File: src/rtl/cic_pkg.sv
// Shared types, parameter limits and width helper for the CIC decimator.
package cic_pkg;

  typedef enum logic [1:0] {StIdle, StFill, StRun} cic_state_e;

  localparam int unsigned OrderMin      = 1;
  localparam int unsigned OrderMax      = 5;
  localparam int unsigned Log2DecMin    = 2;
  localparam int unsigned Log2DecMax    = 10;

  // Bit growth of an ORDER-stage CIC at the largest ratio, plus sign and headroom.
  function automatic int unsigned cic_width(int unsigned order, int unsigned max_log2_dec);
    return order * max_log2_dec + 2;
  endfunction

endpackage

File: src/rtl/cic_comb_stage.sv
// One comb section: delay register plus subtractor, y = x - x_delayed.
module cic_comb_stage #(
  parameter int unsigned W = 26
) (
  input  logic         clk,
  input  logic         reset,
  input  logic         clear,
  input  logic         en,
  input  logic [W-1:0] x,
  output logic [W-1:0] y
);

  logic [W-1:0] x_d_q;

  always_ff @(posedge clk) begin
    if (reset || clear) begin
      x_d_q <= '0;
    end else if (en) begin
      x_d_q <= x;
    end
  end

  assign y = x - x_d_q;

endmodule

File: src/rtl/cicn_decim.sv
// Runtime-selectable CIC decimator for a 1-bit modulator stream with
// normalised output and a valid/ready result register.
module cicn_decim
  import cic_pkg::*;
#(
  parameter int unsigned ORDER        = 3,
  parameter int unsigned MAX_LOG2_DEC = 8,
  parameter int unsigned W            = cic_width(ORDER, MAX_LOG2_DEC)
) (
  input  logic         clk,
  input  logic         reset,
  input  logic         in,
  input  logic         in_valid,
  input  logic         enable,
  input  logic         bipolar,
  input  logic [3:0]   dec_sel,
  output logic [W-1:0] out_data,
  output logic         out_valid,
  input  logic         out_ready,
  output logic         overrun,
  output logic         busy
);

  localparam int unsigned CW = MAX_LOG2_DEC;
  localparam int unsigned FW = 3;

  cic_state_e    state_q, state_d;
  logic [FW-1:0] fill_cnt_q, fill_cnt_d;
  logic [3:0]    dec_sh_q;
  logic          bip_sh_q;
  logic [W-1:0]  acc_q [ORDER];
  logic [CW-1:0] cnt_q;
  logic          strobe_q;

  logic          clear, load, cfg_change, take;
  logic [3:0]    dec_eff, dec_gap;
  logic [7:0]    shamt;
  logic [CW-1:0] last_cnt;
  logic [W-1:0]  code;
  logic [W-1:0]  comb_x [ORDER+1];

  // Ratio decode; illegal selections fall back to the largest ratio.
  always_comb begin
    dec_eff = dec_sh_q;
    if (dec_sh_q < 4'd2 || dec_sh_q > 4'(MAX_LOG2_DEC)) begin
      dec_eff = 4'(MAX_LOG2_DEC);
    end
    dec_gap  = 4'(MAX_LOG2_DEC) - dec_eff;
    shamt    = 8'(ORDER) * {4'd0, dec_gap};
    last_cnt = {CW{1'b1}} >> dec_gap;
    code     = '0;
    if (in) begin
      code = W'(1);
    end else if (bip_sh_q) begin
      code = '1;
    end
  end

  always_comb begin
    state_d    = state_q;
    fill_cnt_d = fill_cnt_q;
    clear      = 1'b0;
    load       = 1'b0;
    cfg_change = (dec_sel != dec_sh_q) || (bipolar != bip_sh_q);
    if (!enable) begin
      state_d = StIdle;
    end else if (state_q == StIdle || cfg_change) begin
      clear      = 1'b1;
      state_d    = StFill;
      fill_cnt_d = '0;
    end else if (strobe_q) begin
      case (state_q)
        StFill: begin
          if (fill_cnt_q == FW'(ORDER - 1)) begin
            state_d = StRun;
          end else begin
            fill_cnt_d = fill_cnt_q + 1'b1;
          end
        end
        StRun:   load = 1'b1;
        default: ;
      endcase
    end
  end

  assign take = strobe_q && (state_q != StIdle);
  assign busy = (state_q != StIdle);

  always_ff @(posedge clk) begin
    if (reset) begin
      state_q    <= StIdle;
      fill_cnt_q <= '0;
      dec_sh_q   <= '0;
      bip_sh_q   <= 1'b0;
      cnt_q      <= '0;
      strobe_q   <= 1'b0;
      for (int k = 0; k < ORDER; k++) acc_q[k] <= '0;
      out_data   <= '0;
      out_valid  <= 1'b0;
      overrun    <= 1'b0;
    end else begin
      state_q    <= state_d;
      fill_cnt_q <= fill_cnt_d;
      if (clear) begin
        dec_sh_q  <= dec_sel;
        bip_sh_q  <= bipolar;
        cnt_q     <= '0;
        strobe_q  <= 1'b0;
        for (int k = 0; k < ORDER; k++) acc_q[k] <= '0;
        out_data  <= '0;
        out_valid <= 1'b0;
        overrun   <= 1'b0;
      end else begin
        strobe_q <= 1'b0;
        if (in_valid && enable && state_q != StIdle) begin
          // Each integrator adds the previous stage's pre-edge value.
          acc_q[0] <= acc_q[0] + code;
          for (int k = 1; k < ORDER; k++) acc_q[k] <= acc_q[k] + acc_q[k-1];
          if (cnt_q == last_cnt) begin
            cnt_q    <= '0;
            strobe_q <= 1'b1;
          end else begin
            cnt_q <= cnt_q + 1'b1;
          end
        end
        if (load) begin
          out_data  <= comb_x[ORDER] << shamt;
          out_valid <= 1'b1;
          if (out_valid && !out_ready) overrun <= 1'b1;
        end else if (out_valid && out_ready) begin
          out_valid <= 1'b0;
        end
      end
    end
  end

  assign comb_x[0] = acc_q[ORDER-1];

  for (genvar k = 0; k < ORDER; k++) begin : g_comb
    cic_comb_stage #(
      .W(W)
    ) u_stage (
      .clk  (clk),
      .reset(reset),
      .clear(clear),
      .en   (take),
      .x    (comb_x[k]),
      .y    (comb_x[k+1])
    );
  end

endmodule
File: config.mk
export PLATFORM = asap7
export DESIGN_NAME = cicn_decim
export DESIGN_NICKNAME = d
export VERILOG_FILES = /design/src/rtl/cic_pkg.sv /design/src/rtl/cic_comb_stage.sv /design/src/rtl/cicn_decim.sv
export SDC_FILE = /design/constraint.sdc
export NUM_CORES = 1
export LEC_CHECK = 0
export BUFFER_PORTS_ARGS = -buffer_cell BUFx2_ASAP7_75t_R
export CELL_PAD_IN_SITES_DETAIL_PLACEMENT = 1
export CELL_PAD_IN_SITES_GLOBAL_PLACEMENT = 1
export CORE_ASPECT_RATIO = 1.75
export CORE_MARGIN = 2.5
export CORE_UTILIZATION = 45
export CORNER = TC
export CTS_CLUSTER_DIAMETER = 30
export DETAILED_ROUTE_END_ITERATION = 8
export GPL_TIMING_DRIVEN = 0
export MAX_ROUTING_LAYER = M5
export PLACE_DENSITY = 0.75
export SLEW_MARGIN = 0
export SYNTH_ARGS = -nofsm -noshare
export SYNTH_HDL_FRONTEND = slang
export SYNTH_SLANG_ARGS = --single-unit
File: constraint.sdc
# times in ps, capacitances in fF
create_clock -name clk -period 1125 [get_ports clk]
set_input_delay 225 -clock clk [delete_from_list [all_inputs] [get_ports clk]]
set_output_delay 225 -clock clk [all_outputs]
set_load 2 [all_outputs]
==> results of run 1 <==
[cells in the mapped netlist, types with 16 or more instances]
master and instances:
AND2x2 137, AND3x1 144, AND4x1 48, AO21x1 149, AO221x1 26, AO22x1 34
AO32x1 31, AOI211x1 23, AOI21x1 44, BUFx2 167, DFFHQNx1 203, INVx1 156
MAJx2 72, NAND2x1 197, NOR2x1 64, OA211x2 160, OA21x2 93, OAI21x1 105
OR2x2 89, OR3x1 140, OR4x1 37, OR5x1 16, XNOR2x2 140, XOR2x2 46
[repair_timing]
| action | in CTS | in global routing |
|---|---|---|
| resized for setup | 0 | 1 |
| setup buffers | 0 | 0 |
| setup endpoints to repair | 0 | 2 |
[kinds of logic (layout without fill, tap and decap cells)]
logic type      Yosys count  in the layout  synth area share
flops                   203            203             0.197
buf+inv                 346            406            0.0713
fa+ha+maj                86             86            0.0409
compound gates          769            769             0.313
simple gates            906            906             0.276
xor+xnor                191            191             0.102
[worst paths after layout]
path	slack, ps	startpoint	endpoint
max	24	in	acc_q[0][23]
min reg2reg	55	overrun	overrun
max reg2reg	92	bip_sh_q	acc_q[0][23]
min	55	overrun	overrun
[power groups by stage]
stage | combinational, mW | clock, mW | sequential (mW)
floorplan | 0.0943 | 0 | 0.223
global placement | 0.112 | 0 | 0.223
detailed placement | 0.113 | 0 | 0.223
CTS | 0.113 | 0.175 | 0.216
global route | 0.117 | 0.181 | 0.215
finish | 0.113 | 0.174 | 0.215
[metal layers]
| metal | track usage | up-vias |
|---|---|---|
| M5 | 0.0287 | 0 |
| M2 | 0.142 | 13000 |
| M4 | 0.00694 | 142 |
| M6 | - | 0 |
| M1 | - | 9084 |
| M3 | 0.271 | 603 |
| M7 | - | - |
[metrics by stage]
stage | setup TNS (ps) | power (mW)
2_1_floorplan | 0 | 0.317
3_3_place_gp | -148 | 0.335
3_5_place_dp | -195 | 0.336
4_1_cts | 0 | 0.504
5_1_grt | 0 | 0.513
6_report | 0 | 0.503
[layout make-up]
| type | instances | area share |
|---|---|---|
| Sequential cell | 203 | 0.187 |
| Timing Repair Buffer | 39 | 0.00897 |
| Clock buffer | 17 | 0.0147 |
| Buffer | 186 | 0.0454 |
| Clock inverter | 4 | 0.00258 |
| Multi-Input combinational cell | 1952 | 0.696 |
| Inverter | 160 | 0.0224 |
| Tap cell | 252 | 0.0232 |
[sequential cells by signal (all words and copies together), names as in the netlist]
signal,cells
cnt_q,8
overrun,1
state_q,2
strobe_q,1
bip_sh_q,1
dec_sh_q,4
acc_q,78
fill_cnt_q,3
out_data,26
g_comb.u_stage.x_d_q,78
out_valid,1
==> metrics.txt, run 1 <==
status finished clean; first-pass GRT wire length 11.9 mm; synth unique cells 52; Max Buffers Root-to-Sink 3; final worst setup slack 24.4 ps; Final setup viols 0; Critical Path Start Type input port; GPL Wtd Cong 0.741; # hold bufs at CTS 0; most common cell after layout, fill and taps aside BUFx2; Detailed Route WL 7.97 mm; post-route ant nets 0; Worst Hold Margin 55.4 ps; Net Sw Power 147 uW; post-synthesis sequential area ratio 0.197; dpl ws -77.4 ps; Final Core Density 0.478; DIE HEIGHT 39.2 um; Avg Inst Size Synth 0.120 um^2; Placed Area 311 um^2; Sequential Area 59.2 um^2; Area contributors post-synth DFFHQNx1, XNOR2x2, OA211x2; CTS root buf BUFx8; most frequent cells in the layout BUFx2, DFFHQNx1, NAND2x1, OA211x2, INVx1; Initial Utilization 0.454; peak supply drop 0.805 mV; Static Leak 352 nW; Detail Placement HPWL 6.68 mm; CP Data Required Time 1193 ps; YS warnings 1; Vias/cell 8.11; asr flop ratio synth 0; Final nets 2,580; CP Buf/Inv Count 8; Crit path largest cell delay 45 ps; IO Port Bufs 39; Die W 24.6 um; clk sinks 203; final instance area 317 um^2; Finished Layout Cells 2,813; Skew-Pair Late Insertion Delay 84 ps; worst hold stages 1; largest net degree at the start of global routing 26; most frequent cell on the critical path OA21x2; Synth Flop Type DFFHQNx1; H-Tree Depth 1; worst slew pin tran 212 ps; area taken by multi-input logic gates 220 um^2; Int Pwr 356 uW; total die area 963 um^2; WL M3 5.14 mm; Rows 126; Critical Path AT 1168 ps; max-cap violations 0; RSZ-0062 raised after global routing no; FMAX 909 MHz; Sequential Power Share 0.428; HP Class reg2reg; Final period util 0.978; synthesized area 301 um^2; CP Depth 29; Yosys top cell area share 0.197; syn_nets 2,526; Slowest-stage cell, CP BUFx3; Total GRT Usage 0.125; M2 wire length 2.28 mm; Yosys reg bits 203; DR top layer M5; TritonCTS clock tree done; WL M4 213 um; Pwr per Cell Area 1590 mW/mm^2; first drt pass iteration count 6; detailed-route DRC error count 0; vias 22,800; Mapped Cells 2,501; Clk pwr share 0.347; vias in the first global route 22,700; Placed Cells 2,792; switching share of power 0.292; critical path class in2reg; area grow syn2layout 5.20%; worst clock skew 8.35 ps; Hold Vio Cnt, Final 0; worst-path maximum fanout 11; cts bufs inserted 13; share of cells above drive strength 1 0.414; max-slew violations 0; min Tclk post-route 1101 ps; cell taking the most area after synthesis DFFHQNx1; Crit path max-delay family compound AO/OA/AOI/OAI gates; R2R depth 28; io pins 40; endpoint class of the critical path flop; Layout fillers 4,494; diode count 0; combinational share of power 0.225; core area 663 um^2; GRT overflow 0; Slew headroom 0.339; clock slew at reported path FFs 17 ps; WL/cell 2.83 um; DRT iter0 DRCs 538
Power figures use the tool's default switching activity.
==> run 2, diff against run 1 <==
- PLACE_DENSITY: 0.75 -> not set
- PLACE_DENSITY_LB_ADDON: not set -> 0.1
- clock period: 1125 -> 1160 ps (I/O delays scaled with it)
==> run 2 against run 1 <==
Against the previous run:
- non-clock buffer count is the same
- utilization is essentially flat
- critical path depth is the same
- clock-buffer cell count grew 4
- final area is essentially flat
- final cell count is essentially flat
- routed wire length grew 2.0%
- via count grew 0.30%
- sequential share of layout area is essentially flat
- register-to-register slack gained 23 ps
- critical path type unchanged
- largest cell class unchanged
- highest routed layer unchanged
==> metrics.txt, run 2 (same netlist as run 1, synthesis figures left out) <==
final worst setup slack 48.8 ps (was 24.4 ps); DR top layer M5 (unchanged); worst clock skew 8.91 ps (was 8.35 ps); Detail Placement HPWL 6.74 mm (was 6.68 mm); DRT iter0 DRCs 495 (was 538); Slew headroom 0.421 (was 0.339); CP Buf/Inv Count 8 (unchanged); GPL Wtd Cong 0.758 (was 0.741); Static Leak 352 nW (about the same); RSZ-0062 raised after global routing no (unchanged); vias in the first global route 22,600 (was 22,700); worst hold stages 1 (unchanged); Largest regs acc_q: 78 flops, g_comb.u_stage.x_d_q: 78 flops, out_data: 26 flops (unchanged); Final setup viols 0 (unchanged); Critical Path Start Type input port (unchanged); diode count 0 (unchanged); WL/cell 2.89 um (was 2.83 um); dpl ws -43.8 ps (was -77.4 ps); WL M3 5.13 mm (was 5.14 mm); CTS root buf BUFx8 (unchanged); endpoint class of the critical path flop (unchanged); detailed-route DRC error count 0 (unchanged); Placed Area 311 um^2 (unchanged); most frequent cells in the layout BUFx2, DFFHQNx1, NAND2x1, OA211x2, INVx1 (unchanged); core area 663 um^2 (unchanged); CP Depth 29 (unchanged); Crit path max-delay family compound AO/OA/AOI/OAI gates (unchanged); FMAX 900 MHz; Finished Layout Cells 2,814 (was 2,813); cts repair resizes 0 (unchanged); area grow syn2layout 5.15% (was 5.20%); first-pass GRT wire length 12.2 mm (was 11.9 mm); total die area 963 um^2 (unchanged); io pins 40 (unchanged); R2R depth 28 (unchanged); Worst Hold Margin 53.9 ps (was 55.4 ps); critical path class in2reg (unchanged); worst-path maximum fanout 11 (unchanged); most common cell after layout, fill and taps aside BUFx2 (unchanged); min Tclk post-route 1111 ps; Placed Cells 2,792 (unchanged); Pwr per Cell Area 1560 mW/mm^2 (was 1590 mW/mm^2); max-slew violations 0 (unchanged); Critical Path AT 1181 ps (was 1168 ps); HP Class reg2reg (unchanged); largest net degree at the start of global routing 21 (was 26); Total GRT Usage 0.128 (was 0.125); Hold Vio Cnt, Final 0 (unchanged); Setup Fix Bufs, Post-CTS 0 (unchanged); Slowest-stage cell, CP BUFx2 (was BUFx3); first drt pass iteration count 4 (was 6); max-cap violations 0 (unchanged); Final nets 2,581 (was 2,580); most frequent cell on the critical path OA21x2 (unchanged); Crit path largest cell delay 56 ps (was 45 ps); share of cells above drive strength 1 0.414 (about the same); WL M4 254 um (was 213 um); Rows 126 (unchanged); Pwr Total 495 uW (was 503 uW); M2 wire length 2.38 mm (was 2.28 mm); Die W 24.6 um (unchanged); final instance area 317 um^2 (about the same); TritonCTS clock tree done (unchanged); DIE HEIGHT 39.2 um (unchanged); clk sinks 203 (unchanged); cts bufs inserted 14 (was 13); Final period util 0.958; Vias/cell 8.14 (was 8.11); Detailed Route WL 8.13 mm (was 7.97 mm); Max Buffers Root-to-Sink 3 (unchanged); GRT overflow 0 (unchanged); IO Port Bufs 39 (unchanged); worst slew pin tran 185 ps (was 212 ps); peak supply drop 1.23 mV (was 0.805 mV); Final Core Density 0.477 (was 0.478); Sum Neg Setup Slack 0 ps (unchanged); H-Tree Depth 1 (unchanged); clock slew at reported path FFs 17 ps (about the same); status finished clean (unchanged); vias 22,900 (was 22,800); Initial Utilization 0.454 (unchanged); Skew-Pair Late Insertion Delay 86 ps (was 84 ps); post-route ant nets 0 (unchanged); # hold bufs at CTS 0 (unchanged); CP Data Required Time 1230 ps (was 1193 ps)
==> run 2: layout make-up <==
cell class / instances / area (um^2)
Inverter: 160 / 7.10
Multi-Input combinational cell: 1952 / 220
Fill cell: 4502 / 347
Sequential cell: 203 / 59.2
Timing Repair Buffer: 39 / 2.84
Tap cell: 252 / 7.35
Clock inverter: 1 / 0.0729
Buffer: 186 / 14.4
Clock buffer: 21 / 5.25
==> run 2: final timing paths <==
| path | start | to | slack, ps |
|---|---|---|---|
| worst max-delay path | in | acc_q[0][23] | 49 |
| worst max register to register | bip_sh_q | acc_q[0][23] | 115 |
| worst min-delay path | overrun | overrun | 54 |
| worst min register to register | overrun | overrun | 54 |
==> run 2: where the power goes <==
group	switching, mW	leakage (nW)	total (mW)	internal [mW]
Combinational	0.0595	299	0.110	0.0502
Clock	0.0817	8.13	0.176	0.0942
Sequential	0.000995	44.4	0.209	0.208
Total	0.142	352	0.495	0.353
==> run 2: routing by layer <==
metal | vias to the layer above | global-route usage
M7 | - | -
M4 | 144 | 0.00912
M2 | 13000 | 0.151
M1 | 9085 | -
M6 | 0 | -
M3 | 667 | 0.271
M5 | 0 | 0.0310
==> run 3, diff against run 2 <==
- ABC_AREA: not set -> 1
==> run 3 against run 2 <==
Against the previous run:
- via count shrank 8.9%
- first-iteration DRC count is 36% lower
- final area shrank 0.56%
- die area shrank 0.55%
- clock skew rose by 0.35 ps
- clock-buffer cell count decreased by 1
- utilization increased by 0.24 points
- critical path depth down 5
- maximum frequency grew 33%
- largest power group unchanged
- highest routed layer unchanged
==> metrics.txt, run 3 <==
asr flop ratio synth 0 (unchanged); post-route ant nets 0 (unchanged); Yosys top cell area share 0.198 (was 0.197); Critical Path AT 901 ps (was 1181 ps); CP Data Required Time 1223 ps (was 1230 ps); Skew-Pair Late Insertion Delay 86 ps (about the same); Worst Hold Margin 51.0 ps (was 53.9 ps); vias 20,900 (was 22,900); Rows 125 (was 126); most common cell after layout, fill and taps aside INVx1 (was BUFx2); Slew headroom 0.592 (was 0.421); Hold Vio Cnt, Final 0 (unchanged); cts repair resizes 0 (unchanged); Total GRT Usage 0.118 (was 0.128); GPL Wtd Cong 0.661 (was 0.758); R2R Setup Slk 346 ps (was 115 ps); Static Leak 352 nW (about the same); share of cells above drive strength 1 0.256 (was 0.414); Layout fillers 4,710 (was 4,502); Pwr per Cell Area 1370 mW/mm^2 (was 1560 mW/mm^2); Critical R2R Launch g_comb[0].u_stage.x_d_q[0] (was bip_sh_q); WL M4 155 um (was 254 um); worst-path maximum fanout 11 (unchanged); R2R depth 28 (unchanged); area grow syn2layout 5.25% (was 5.15%); Mapped Cells 2,646 (was 2,501); total die area 958 um^2 (was 963 um^2); Final period util 0.723 (was 0.958); cts bufs inserted 14 (unchanged); H-Tree Depth 1 (unchanged); largest family of logic cells by synthesized area compound AO/OA/AOI/OAI gates (unchanged); post-synthesis sequential area ratio 0.198 (was 0.197); Worst R2R End out_data[25] (was acc_q[0][23]); max-slew violations 0 (unchanged); xor/xnor share of the synthesized area 0.112 (was 0.102); worst slew pin tran 130 ps (was 185 ps); Detail Placement HPWL 6.32 mm (was 6.74 mm); simple-gate area share of the yosys netlist 0.273 (was 0.276); WL/cell 2.43 um (was 2.89 um); worst hold stages 1 (unchanged); WL M3 4.63 mm (was 5.13 mm); Compound-Gate Fraction of Synth Area 0.323 (was 0.313); detailed-route DRC error count 0 (unchanged); Worst Hold Path EP acc_q[0][28] (was overrun); adder-cell share of the synthesized area 0.0117 (was 0.0409); vias in the first global route 21,500 (was 22,600); clk sinks 203 (unchanged); Yosys reg bits 203 (unchanged); diode count 0 (unchanged); Sum Neg Setup Slack 0 ps (unchanged); Die W 24.5 um (was 24.6 um); io pins 40 (unchanged); critical path class in2reg (unchanged); DRT iter0 DRCs 319 (was 495); Largest regs acc_q: 78 flops, g_comb.u_stage.x_d_q: 78 flops, out_data: 26 flops (unchanged); M2 wire length 2.19 mm (was 2.38 mm); HP Class reg2reg (unchanged); CTS root buf BUFx8 (unchanged); first-pass GRT wire length 11.1 mm (was 12.2 mm); syn_nets 2,671 (was 2,526); IO Port Bufs 39 (unchanged); clock slew at reported path FFs 16 ps (was 17 ps); largest net degree at the start of global routing 23 (was 21); cell taking the most area after synthesis DFFHQNx1 (unchanged); max-cap violations 0 (unchanged); Final setup viols 0 (unchanged); FMAX 1190 MHz (was 900 MHz); core area 656 um^2 (was 663 um^2); Setup Fix Bufs, Post-CTS 0 (unchanged); Max Buffers Root-to-Sink 3 (unchanged); Critical Path Start Type input port (unchanged); Initial Utilization 0.456 (was 0.454); synth unique cells 44 (was 52); worst clock skew 9.26 ps (was 8.91 ps); synthesized area 299 um^2 (was 301 um^2); synth cell count leaders INVx1, NOR2x1, NAND2x1 (was DFFHQNx1, NAND2x1, BUFx2); Hold Crit Start acc_q[0][28] (was overrun); Synth Flop Type DFFHQNx1 (unchanged); status finished clean (unchanged); endpoint class of the critical path flop (unchanged); most numerous cell in the Yosys netlist INVx1 (was DFFHQNx1); first drt pass iteration count 4 (unchanged); GRT overflow 0 (unchanged); Area contributors post-synth DFFHQNx1, NOR2x1, AOI21x1 (was DFFHQNx1, XNOR2x2, OA211x2); # hold bufs at CTS 0 (unchanged); YS warnings 1 (unchanged); Vias/cell 7.05 (was 8.14); Final nets 2,726 (was 2,581); TritonCTS clock tree done (unchanged); Avg Inst Size Synth 0.113 um^2 (was 0.120 um^2); Detailed Route WL 7.20 mm (was 8.13 mm); min Tclk post-route 838 ps (was 1111 ps); RSZ-0062 raised after global routing no (unchanged); most frequent cells in the layout INVx1, NOR2x1, NAND2x1, AOI21x1, OAI21x1 (was BUFx2, DFFHQNx1, NAND2x1, OA211x2, INVx1); peak supply drop 1.01 mV (was 1.23 mV); DIE HEIGHT 39.1 um (was 39.2 um)
run 3: how the worst max path moves through the flow:
stage | from | slack, ps | cells after the start | end
3_3_place_gp | in | 234 | 24 | acc_q[0][25]
3_5_place_dp | in | 230 | 24 | acc_q[0][25]
2_1_floorplan | in | 328 | 23 | acc_q[0][25]
6_report | in | 322 | 24 | acc_q[0][25]
4_1_cts | in | 317 | 24 | acc_q[0][25]
5_1_grt | in | 296 | 24 | acc_q[0][25]
run 3: critical path, stage by stage:
cell,delay [ps]
BUFx2,18
NOR2x1,21
BUFx2,42
INVx1,41
BUFx2,53
FAx1,44
INVx1,21
FAx1,38
OAI21x1,15
AO21x1,28
OR2x2,26
OA21x2,27
OA21x2,24
OA21x2,26
OA21x2,27
OR3x1,35
NAND2x1,18
AO221x1,33
AO21x1,26
INVx1,10
OA21x2,25
OA21x2,25
XNOR2x2,27
OAI22x1,12
run 3: where the power goes:
part | switching (mW) | internal, mW | total (mW)
registers | 0.000965 | 0.208 | 0.209
clock network | 0.0828 | 0.0925 | 0.175
logic | 0.0290 | 0.0168 | 0.0461
total | 0.113 | 0.317 | 0.431
run 3: area by class of cell:
cell class | instances | area [um^2] | share of cell area
Timing Repair Buffer | 39 | 2.84 | 0.00903
Inverter | 373 | 16.7 | 0.0531
Buffer | 98 | 8.00 | 0.0254
Clock inverter | 3 | 0.496 | 0.00157
Sequential cell | 203 | 59.2 | 0.188
Tap cell | 250 | 7.29 | 0.0232
Clock buffer | 20 | 5.09 | 0.0162
Multi-Input combinational cell | 1972 | 215 | 0.684
run 3: through the flow:
step / instances / total power [mW] / area (um^2) / worst slack (ps) / util
final: 2958 / 0.431 / 315 / 322 / 0.480
after global routing: 2958 / 0.440 / 315 / 296 / 0.480
after CTS: 2958 / 0.433 / 315 / 317 / 0.480
after global placement: 2935 / 0.262 / 309 / 234 / 0.471
after detailed placement: 2935 / 0.263 / 309 / 230 / 0.471
after floorplan: 2646 / 0.254 / 299 / 328 / -
run 3: cell families after synthesis:
group / count (synthesis)
AO/OA/AOI/OAI: 873
AND/OR/NAND/NOR: 872
buffers and inverters: 471
XOR/XNOR: 208
flip-flops: 203
adder cells (fa/ha/maj): 19
run 3: routing by layer:
metal / vias to the layer above / track usage / part of all wire
M7: - / - / 0
M6: 0 / - / 0
M5: 0 / 0.0196 / 0.030
M4: 88 / 0.00793 / 0.022
M3: 336 / 0.249 / 0.64
M2: 11700 / 0.146 / 0.30
M1: 8691 / - / -
